`src/rtl/fetch_ctrl.sv`:
```
// fetch_ctrl: instruction fetch sequencer with IF/ID register,
// one-bubble jump redirect and a timed drain before halt.
module fetch_ctrl #(
  parameter logic [7:0] RESET_PC     = 8'h00,
  parameter int         DRAIN_CYCLES = 3
) (
  input  logic       clk,
  input  logic       rst,
  input  logic       start,
  input  logic [7:0] prog_end,
  input  logic       stall_req,
  input  logic [7:0] instr,
  output logic [7:0] pc_out,
  output logic [7:0] id_instr,
  output logic [7:0] id_pc,
  output logic       id_valid,
  output logic       busy,
  output logic       done
);

  typedef enum logic [1:0] {
    IDLE,
    RUN,
    DRAIN,
    HALT
  } state_t;

  localparam logic [7:0] DRAIN_LAST = 8'(DRAIN_CYCLES - 1);

  state_t     state;
  state_t     state_n;
  logic [7:0] pc_n;
  logic [7:0] id_instr_n;
  logic [7:0] id_pc_n;
  logic       id_valid_n;
  logic [7:0] cnt;
  logic [7:0] cnt_n;
  logic       jump;
  logic [7:0] target;

  // Jumps resolve from the IF/ID register, so the redirect costs one bubble.
  assign jump   = id_valid && (id_instr[7:6] == 2'b11);
  assign target = id_pc + 8'd1 + {{2{id_instr[5]}}, id_instr[5:0]};

  always_comb begin
    state_n    = state;
    pc_n       = pc_out;
    id_instr_n = id_instr;
    id_pc_n    = id_pc;
    id_valid_n = id_valid;
    cnt_n      = cnt;
    unique case (state)
      IDLE, HALT: begin
        id_valid_n = 1'b0;
        if (start) begin
          pc_n    = RESET_PC;
          state_n = RUN;
        end
      end
      RUN: begin
        if (!stall_req) begin
          if (jump) begin
            pc_n       = target;
            id_valid_n = 1'b0;
          end else if (pc_out == prog_end) begin
            id_valid_n = 1'b0;
            cnt_n      = DRAIN_LAST;
            state_n    = DRAIN;
          end else begin
            id_instr_n = instr;
            id_pc_n    = pc_out;
            id_valid_n = 1'b1;
            pc_n       = pc_out + 8'd1;
          end
        end
      end
      DRAIN: begin
        id_valid_n = 1'b0;
        if (!stall_req) begin
          if (cnt == 8'd0) begin
            state_n = HALT;
          end else begin
            cnt_n = cnt - 8'd1;
          end
        end
      end
      default: state_n = IDLE;
    endcase
  end

  always_ff @(posedge clk) begin
    if (!rst) begin
      state    <= IDLE;
      pc_out   <= RESET_PC;
      id_instr <= 8'h00;
      id_pc    <= 8'h00;
      id_valid <= 1'b0;
      cnt      <= 8'h00;
    end else begin
      state    <= state_n;
      pc_out   <= pc_n;
      id_instr <= id_instr_n;
      id_pc    <= id_pc_n;
      id_valid <= id_valid_n;
      cnt      <= cnt_n;
    end
  end

  assign busy = (state == RUN) || (state == DRAIN);
  assign done = (state == HALT);

endmodule

```
`config.mk`:
```
export PLATFORM = asap7
export DESIGN_NAME = fetch_ctrl
export DESIGN_NICKNAME = d
export VERILOG_FILES = /design/src/rtl/fetch_ctrl.sv
export SDC_FILE = /design/constraint.sdc
export NUM_CORES = 1
export LEC_CHECK = 0
export ABC_CLOCK_PERIOD_IN_PS = 480
export BUFFER_PORTS_ARGS = -buffer_cell BUFx2_ASAP7_75t_R
export CORE_ASPECT_RATIO = 0.9
export CORE_UTILIZATION = 51
export CORNER = WC
export CTS_CLUSTER_SIZE = 40
export DETAILED_ROUTE_END_ITERATION = 12
export PLACE_DENSITY = 0.78
export SLEW_MARGIN = 20
export SYNTH_ARGS = -nofsm -noshare
export SYNTH_HDL_FRONTEND = slang
export SYNTH_SLANG_ARGS = --single-unit
export TNS_END_PERCENT = 100
```
`constraint.sdc`:
```
# times in ps, capacitances in fF
create_clock -name clk -period 480 [get_ports clk]
set_input_delay 24 -clock clk [delete_from_list [all_inputs] [get_ports clk]]
set_output_delay 24 -clock clk [all_outputs]
set_load 0.5 [all_outputs]
```
==> results of run 1 <==
## what timing repair did
item	in CTS	in global routing
gates resized for setup	0	0
endpoints found under the setup margin	0	5
setup buffers	0	3
hold buffers	2	0
hold endpoints to repair	1	0
## worst max-delay path, delay by kind of cell, from the launching register on
family,cells,cell delay [ps]
flip-flops,1,100
AND/OR/NAND/NOR,5,283
AO/OA/AOI/OAI,1,30
XOR/XNOR,1,31
## power groups by stage
stage	Clock, W	Sequential [W]	Combinational (W)
5_1_grt	0.0000454	0.0000743	0.0000316
2_1_floorplan	0	0.0000769	0.0000239
3_5_place_dp	0	0.0000770	0.0000293
3_3_place_gp	0	0.0000770	0.0000291
6_report	0.0000428	0.0000740	0.0000302
4_1_cts	0.0000430	0.0000741	0.0000295
## through the flow
step | hold WS [ps] | util, % | total power [W] | cells
global route | 5.130 | 60.24 | 0.0001514 | 383
global placement | 75.00 | 58.38 | 0.0001061 | 370
CTS | 5.644 | 59.77 | 0.0001466 | 380
detailed placement | 74.68 | 58.38 | 0.0001063 | 370
finish | 5.885 | 60.24 | 0.0001470 | 383
floorplan | 47.01 | - | 0.0001008 | 284
## layer usage
metal,up-vias,global-route usage [%],wire length [µm]
M3,149,14.68,292
M1,1021,-,-
M6,0,0,0
M2,1328,17.68,253
M7,-,0,0
M5,0,2.202,17
M4,25,3.172,70
## layout make-up
type | instances | area, µm² | share of cell area, %
flip-flops and latches | 35 | 10.21 | 26.10
inverters | 35 | 1.604 | 4.101
clock buffers | 7 | 0.6853 | 1.752
repair buffers | 67 | 5.045 | 12.90
multi-input cells | 182 | 19.86 | 50.78
clock inverters | 1 | 0.07290 | 0.1864
well taps | 56 | 1.633 | 4.176
## how the worst min path moves through the flow
| stage | to | start | slack [ps] |
|---|---|---|---|
| floorplan | state[1] | start | 47 |
| global placement | state[1] | start | 75 |
| detailed placement | state[1] | start | 75 |
| CTS | cnt[6] | rst | 6 |
| global route | cnt[6] | rst | 5 |
| finish | cnt[6] | rst | 6 |
## sequential cells by signal, indices dropped and copies added, names as in the netlist
| name | count |
|---|---|
| cnt | 8 |
| id_instr | 8 |
| id_pc | 8 |
| id_valid | 1 |
| pc_out | 8 |
| state | 2 |
## cell usage in the layout (no fill, tap or decap), types with 2 or more instances in the layout
| cell type | count |
|---|---|
| AO21x1 | 12 |
| AND5x1 | 2 |
| OA211x2 | 23 |
| INVx1 | 31 |
| OR2x2 | 12 |
| NAND2x1 | 17 |
| AND4x1 | 3 |
| XNOR2x1 | 2 |
| XNOR2x2 | 17 |
| AND2x2 | 15 |
| OR4x1 | 2 |
| NOR2x1 | 9 |
| INVx2 | 3 |
| OAI21x1 | 3 |
| OR3x1 | 7 |
| AND3x1 | 16 |
| AOI21x1 | 5 |
| BUFx6f | 2 |
| DFFHQNx1 | 35 |
| OA21x2 | 13 |
| XOR2x2 | 3 |
| MAJx2 | 3 |
| INVx3 | 2 |
| AO32x1 | 3 |
| BUFx2 | 69 |
| OR5x1 | 2 |
## logic make-up (layout without fill, tap and decap cells)
logic type	after synthesis	in the layout	share of synthesized area [%]
AO/OA/AOI/OAI	65	65	21.36
XOR/XNOR	22	22	10.41
adder cells (fa/ha/maj)	4	4	1.748
buffers and inverters	67	110	12.07
flip-flops	35	35	29.85
AND/OR/NAND/NOR	91	91	24.56
==> results.cfg, run 1 <==
[sta]
finalCriticalPeriod_ps = 463.4
final-setup-viol-count = 0
slew_violations = 0
setup_ws_ps = 16.60
setup_tns_ps = 0
post-route-period-util_pct = 96.54
worst_slew_pin_slew_ps = 156.2
hold_violations = 0
max_freq_ghz = 2.158
slew_headroom_pct = 51.20
clock_skew_ps = 8.549
rsz0062_at_grt = false

[critical_path]
r2r_setup_slack_ps = 17
r2r_start = pc_out[3]
endpoint = pc_out[7]
startpoint = pc_out[3]
regToRegEndpoint = pc_out[7]
cp_cell_sequence = OR4x2, OR3x1, OR2x2, XNOR2x1, AO21x1, OR5x1, NAND2x2
start_kind = flip-flop
critPathSlowestCell = DFFHQNx1
worstPathRequired_ps = 539
critical_path.max_stage_delay_ps = 100
reg2reg_depth = 7
path_max_fanout = 3
criticalPathCategory = reg -> reg
worst_setup_path_end_kind = flip-flop
worstPathArrival_ps = 522

[clocking]
htreeDepth = 2
cts_buffers = 5
worstSkewPairLatency_ps = 79
clock_path_buffers = 2
cts_root_buffer = BUFx2
cts_tree = built
clock-sinks = 35
path_clk_slew_ps = 55

[yosys]
yosysTopAreaCell = DFFHQNx1
ys_seq_area_share_pct = 29.85
synthTopCellsByCount = DFFHQNx1 (35), INVx1 (31), BUFx2 (27)
syn_area_um2 = 34.19
yosysMostFrequentCell = DFFHQNx1
syn-num-nets = 305
syn_inst = 284
ys.flop_type = DFFHQNx1
ys_top_cells_by_area = DFFHQNx1 (30%), XNOR2x2 (8.0%), OA211x2 (7.8%), BUFx2 (5.8%), NAND2x1 (4.3%)
syn_avg_cell_area_um2 = 0.1204
yosys_warnings = 1
synth-async-reset-ratio_pct = 0
synth_top_cell_area_share_pct = 29.85
ys_ff_latch = 35
synth.distinct_cells = 40

[global_route]
grt_remaining_overflow = 0
grt_max_degree = 33
groute.usage.overall_pct = 7.729
grt_pass1_wl_mm = 1.039
grt_pass1_vias = 2330

[final_layout]
layout-drive-gt1-share_pct = 52.60
fill_cells = 356
area_growth_pct = 14.37
nets = 347
finalInstanceArea_um2 = 39.10
n_antenna_cell = 0

[placed_design]
gp_congestion = 0.5545
dp_slack_ps = 8.705
port_buffers = 46
placed_cell_area_um2 = 37.89
dpl.hpwl_um = 485.5

[job]
drv_cap = 0

[pwr]
peakVddDrop_mv = 1.239
clkPwrFrac_pct = 29.1
p_leak_nw = 549.6
seqPwrFrac_pct = 50.4
swShare_pct = 26.97
switching_power_w = 0.00003963
internal_power_w = 0.0001068
powerDensity_nw_per_um2 = 3758
combPwrFrac_pct = 20.5

[floorplanning]
die_x_um = 10.63
num_rows = 28
die_y_um = 9.767
io_pins = 47
start_util_pct = 52.67
dieArea_um2 = 103.8
core-area_um2 = 64.91

[route]
routedWlPerCell_um = 1.655
vias_per_cell = 6.587
ant_nets = 0
routed_wl_um = 634
first_pass_iters = 3
dr_total_vias = 2523
drt-initial-drc-count = 42
drc = 0

[hold_path]
min_path_cells = 3
hold_class = in -> reg

[outcome]
outcome = completed
(Power assumes the default switching activity.)
==> run 2, diff against run 1 <==
--- a/config.mk
+++ b/config.mk
@@ -8,11 +8,12 @@
 export ABC_CLOCK_PERIOD_IN_PS = 480
 export BUFFER_PORTS_ARGS = -buffer_cell BUFx2_ASAP7_75t_R
 export CORE_ASPECT_RATIO = 0.9
-export CORE_UTILIZATION = 51
+export CORE_UTILIZATION = 53
 export CORNER = WC
+export CTS_BUF_LIST = BUFx4_ASAP7_75t_R
 export CTS_CLUSTER_SIZE = 40
 export DETAILED_ROUTE_END_ITERATION = 12
-export PLACE_DENSITY = 0.78
+export PLACE_DENSITY = 0.8
 export SLEW_MARGIN = 20
 export SYNTH_ARGS = -nofsm -noshare
 export SYNTH_HDL_FRONTEND = slang
==> run 2 against run 1 <==
Clock power is 11% lower; fmax is 0.81% lower; combinational power hardly changed; largest power group unchanged; largest cell class unchanged; routed wire length is 0.79% lower; sequential cell count is the same; clock skew is 3.6 ps lower; critical path depth stayed put; final area shrank 0.97%; via count is 0.91% higher; utilization grew 2.8 points; global-route usage is 0.087 points higher.
==> results.cfg, run 2 (synthesis results as in run 1) <==
[outcome]
outcome = completed

[job]
drv_cap = 0

[route]
dr_total_vias = 2546
first_pass_iters = 4
drc = 0
vias_per_cell = 6.735
ant_nets = 0
routedWlPerCell_um = 1.664
routed_wl_um = 629
drt-initial-drc-count = 54

[critical_path]
startpoint = pc_out[2]
worst_setup_path_end_kind = flip-flop
r2r_setup_slack_ps = 13
worstPathRequired_ps = 539
r2r_start = pc_out[2]
start_kind = flip-flop
criticalPathCategory = reg -> reg
path_max_fanout = 4
worstPathArrival_ps = 526

[hold_path]
hold_class = in -> reg
worstHoldStart = rst

[global_route]
grt_remaining_overflow = 0
grt_max_degree = 33
grt_pass1_vias = 2307
grt_pass1_wl_mm = 1.010
groute.usage.overall_pct = 7.817

[floorplanning]
core-area_um2 = 61.41
io_pins = 47
num_rows = 27
dieArea_um2 = 100.7
die_x_um = 10.47
start_util_pct = 55.67
die_y_um = 9.619

[pwr]
power_w = 0.0001424
p_leak_nw = 542.1
peakVddDrop_mv = 0.9334
powerDensity_nw_per_um2 = 3676

[clocking]
worstSkewPairLatency_ps = 80
path_clk_slew_ps = 31
cts_buffers = 5
cts_tree = built
clock_path_buffers = 2
clock-sinks = 35
cts_root_buffer = BUFx4
htreeDepth = 2
cts_resized = 0

[sta]
post-route-period-util_pct = 97.33
hold_violations = 0
rsz0062_at_grt = false
clock_skew_ps = 4.989
setup_tns_ps = 0
max_freq_ghz = 2.141
slew_headroom_pct = 52.27
finalCriticalPeriod_ps = 467.2
final-setup-viol-count = 0
slew_violations = 0
worst_slew_pin_slew_ps = 152.7

[final_layout]
layout-drive-gt1-share_pct = 52.16
stdcell_count = 378
finalInstanceArea_um2 = 38.72
fin_util_pct = 63.06
n_antenna_cell = 0
final_cell_mix = BUFx2 (63), DFFHQNx1 (35), INVx1 (31), OA211x2 (23)
final_common_cell = BUFx2
area_growth_pct = 13.26
nets = 345

[placed_design]
place_inst = 369
gp_congestion = 0.5564
port_buffers = 46
placed_cell_area_um2 = 37.88
dpl.hpwl_um = 492.4
-- run 2: routing by layer --
layer  wire length [µm]  part of all wire [%]  vias up  global-route usage, %
M7                    0                     0        -                      0
M4                   74                    12       37                  3.133
M2                  244                    39     1330                  17.44
M5                   20                   3.2        0                  2.209
M1                    -                     -     1016                      -
M3                  289                    46      163                  15.23
M6                    0                     0        0                      0
-- run 2: final timing paths --
check | cells past startpoint | end
worst max register to register | 7 | pc_out[7]
worst min-delay path | 3 | state[1]
worst max-delay path | 7 | pc_out[7]
worst min register to register | 2 | cnt[7]
-- run 2: report_power, final --
part	leakage (nW)	internal (W)	switching [W]
Clock	9.67	0.0000156	0.0000225
Combinational	442	0.0000168	0.0000127
Sequential	90.8	0.0000713	0.00000299
-- run 2: stage by stage --
step                      hold WS (ps)  worst slack, ps
after floorplan                  47.01           0.6239
after global placement           75.40            16.12
after detailed placement         75.62            9.127
after CTS                        5.498            9.672
after global routing             8.440            4.990
final                            5.276            12.82
-- run 2: worst max-delay path: stages (launching register included) --
cell and delay, ps:
DFFHQNx1 101, OR4x2 75, OR3x1 57, OR2x2 46
XNOR2x1 31, AO21x1 31, OR5x1 82, NAND2x2 24
-- run 2: final cells by class --
type,count,area (µm²)
clock inverters,2,0.1166
well taps,54,1.575
clock buffers,5,0.5103
flip-flops and latches,35,10.21
fillers,357,22.69
multi-input cells,182,19.86
repair buffers,65,4.855
inverters,35,1.604
-- run 2: timing repair --
| item | 4_1_cts | 5_1_grt |
|---|---|---|
| endpoints found under the hold margin | 1 | 0 |
| setup buffers | 0 | 1 |
| endpoints found under the setup margin | 0 | 4 |
| hold buffers | 1 | 0 |
==> run 3, diff against run 2 <==
--- a/config.mk
+++ b/config.mk
@@ -8,12 +8,11 @@
 export ABC_CLOCK_PERIOD_IN_PS = 480
 export BUFFER_PORTS_ARGS = -buffer_cell BUFx2_ASAP7_75t_R
 export CORE_ASPECT_RATIO = 0.9
-export CORE_UTILIZATION = 53
+export CORE_UTILIZATION = 40
 export CORNER = WC
 export CTS_BUF_LIST = BUFx4_ASAP7_75t_R
 export CTS_CLUSTER_SIZE = 40
 export DETAILED_ROUTE_END_ITERATION = 12
-export PLACE_DENSITY = 0.8
 export SLEW_MARGIN = 20
 export SYNTH_ARGS = -nofsm -noshare
 export SYNTH_HDL_FRONTEND = slang
==> run 3 against run 2 <==
Sequential share of layout area fell by 0.18 points; non-clock buffer count unchanged; register-to-register slack better by 6 ps; critical path type unchanged; highest routed layer unchanged.
==> results.cfg, run 3 (synthesis results as in run 1) <==
[pwr]
peakVddDrop_mv = 1.024
powerDensity_nw_per_um2 = 3716
p_leak_nw = 540.3

[final_layout]
final_cell_mix = BUFx2 (65), DFFHQNx1 (35), INVx1 (31), OA211x2 (23)
fill_cells = 459
final_common_cell = BUFx2
area_growth_pct = 14.03
multi_input_area_um2 = 19.86
regArea_um2 = 10.21
nets = 345
n_antenna_cell = 0
layout-drive-gt1-share_pct = 52.31

[critical_path]
critical_path.max_stage_delay_ps = 101
worstPathArrival_ps = 521
start_kind = flip-flop
path_max_fanout = 4
worstPathRequired_ps = 540
cp_cell_sequence = OR4x2, OR3x1, OR2x2, XNOR2x1, AO21x1, OR5x1, NAND2x2
criticalPathCategory = reg -> reg
critPathSlowestCell = DFFHQNx1
worst_setup_path_end_kind = flip-flop

[floorplanning]
start_util_pct = 40.94
die_x_um = 11.75
dieArea_um2 = 126.5
die_y_um = 10.77
core-area_um2 = 83.51
num_rows = 32
io_pins = 47

[hold_path]
hold_class = in -> reg

[sta]
rsz0062_at_grt = false
worst_slew_pin_slew_ps = 158.1
slew_violations = 0
max_freq_ghz = 2.169
finalCriticalPeriod_ps = 461.1
setup_ws_ps = 18.90
post-route-period-util_pct = 96.06
setup_tns_ps = 0
hold_violations = 0
slew_headroom_pct = 50.58
clock_skew_ps = 5.354
final-setup-viol-count = 0

[global_route]
grt_pass1_vias = 2372
grt_pass1_wl_mm = 1.075
grt_remaining_overflow = 0
groute.usage.overall_pct = 6.734
grt_max_degree = 33

[route]
vias_per_cell = 6.355
ant_nets = 0
routed_wl_um = 668
routedWlPerCell_um = 1.717
first_pass_iters = 3
route.m4.wl_um = 58
drc = 0
dr_total_vias = 2472
drt-initial-drc-count = 45
routed-wl-m3_um = 291
wl_m2_um = 298

[placed_design]
dpl.hpwl_um = 520.5
port_buffers = 46
gp_congestion = 0.5296
dp_slack_ps = 20.82

[outcome]
outcome = completed

[clocking]
cts_resized = 0
holdBufCountCts = 1
cts_root_buffer = BUFx4
cts_tree = built
htreeDepth = 2
cts_setup_buffers = 0
path_clk_slew_ps = 34
worstSkewPairLatency_ps = 81
cts_buffers = 5
clock-sinks = 35
clock_path_buffers = 2

[job]
drv_cap = 0
==> run 3: changes by cell type in the layout (fill, tap and decap cells not counted), sizes merged <==
cell / change
INV: +1
==> run 3: final cells by class <==
type / count / share of cell area (%)
clock buffers: 5 / 1.309
clock inverters: 3 / 0.5236
multi-input cells: 182 / 50.94
repair buffers: 65 / 12.15
flip-flops and latches: 35 / 26.18
inverters: 35 / 4.114
well taps: 64 / 4.787
==> run 3: per-layer routing <==
metal	track usage, %	up-vias	share of wire, %
M1	-	1018	-
M2	16.10	1339	45
M3	12.20	90	44
M4	2.723	25	8.7
M5	1.963	0	3.0
M6	0	0	0
M7	0	-	0
==> run 3: worst max-delay path: cells and delay by family, from the launching register on <==
family | cells | cell delay, ps
and+or+nand+nor | 5 | 278
DFF | 1 | 101
AOI/OAI and AO/OA | 1 | 31
xor gates and xnor gates | 1 | 31
==> run 3: metrics by stage <==
step | power (W) | std cells | cell area (µm²) | utilization [%] | hold WS (ps)
3_5_place_dp | 0.0001065 | 380 | 38.20 | 45.74 | 75.61
3_3_place_gp | 0.0001065 | 380 | 38.20 | 45.74 | 75.64
6_report | 0.0001449 | 389 | 38.99 | 46.68 | 4.411
5_1_grt | 0.0001497 | 389 | 38.99 | 46.68 | 7.936
4_1_cts | 0.0001458 | 389 | 38.99 | 46.68 | 3.830
2_1_floorplan | 0.0001008 | 284 | 34.19 | - | 47.01
==> run 3: path summary, 6_finish.rpt <==
path                                start        end  cells past startpoint  slack [ps]
worst min-delay path                  rst   state[1]                      3           4
worst min register to register     cnt[7]     cnt[7]                      2          92
worst max-delay path            pc_out[2]  pc_out[7]                      7          19
worst max register to register  pc_out[2]  pc_out[7]                      7          19
==> run 3: report_power, final <==
part           internal [W]  switching [W]  total (W)  leakage, nW
Sequential        0.0000712     0.00000311  0.0000744         90.8
Combinational     0.0000164      0.0000124  0.0000292          438
Clock             0.0000164      0.0000248  0.0000412         11.1
Total              0.000104      0.0000403   0.000145          540
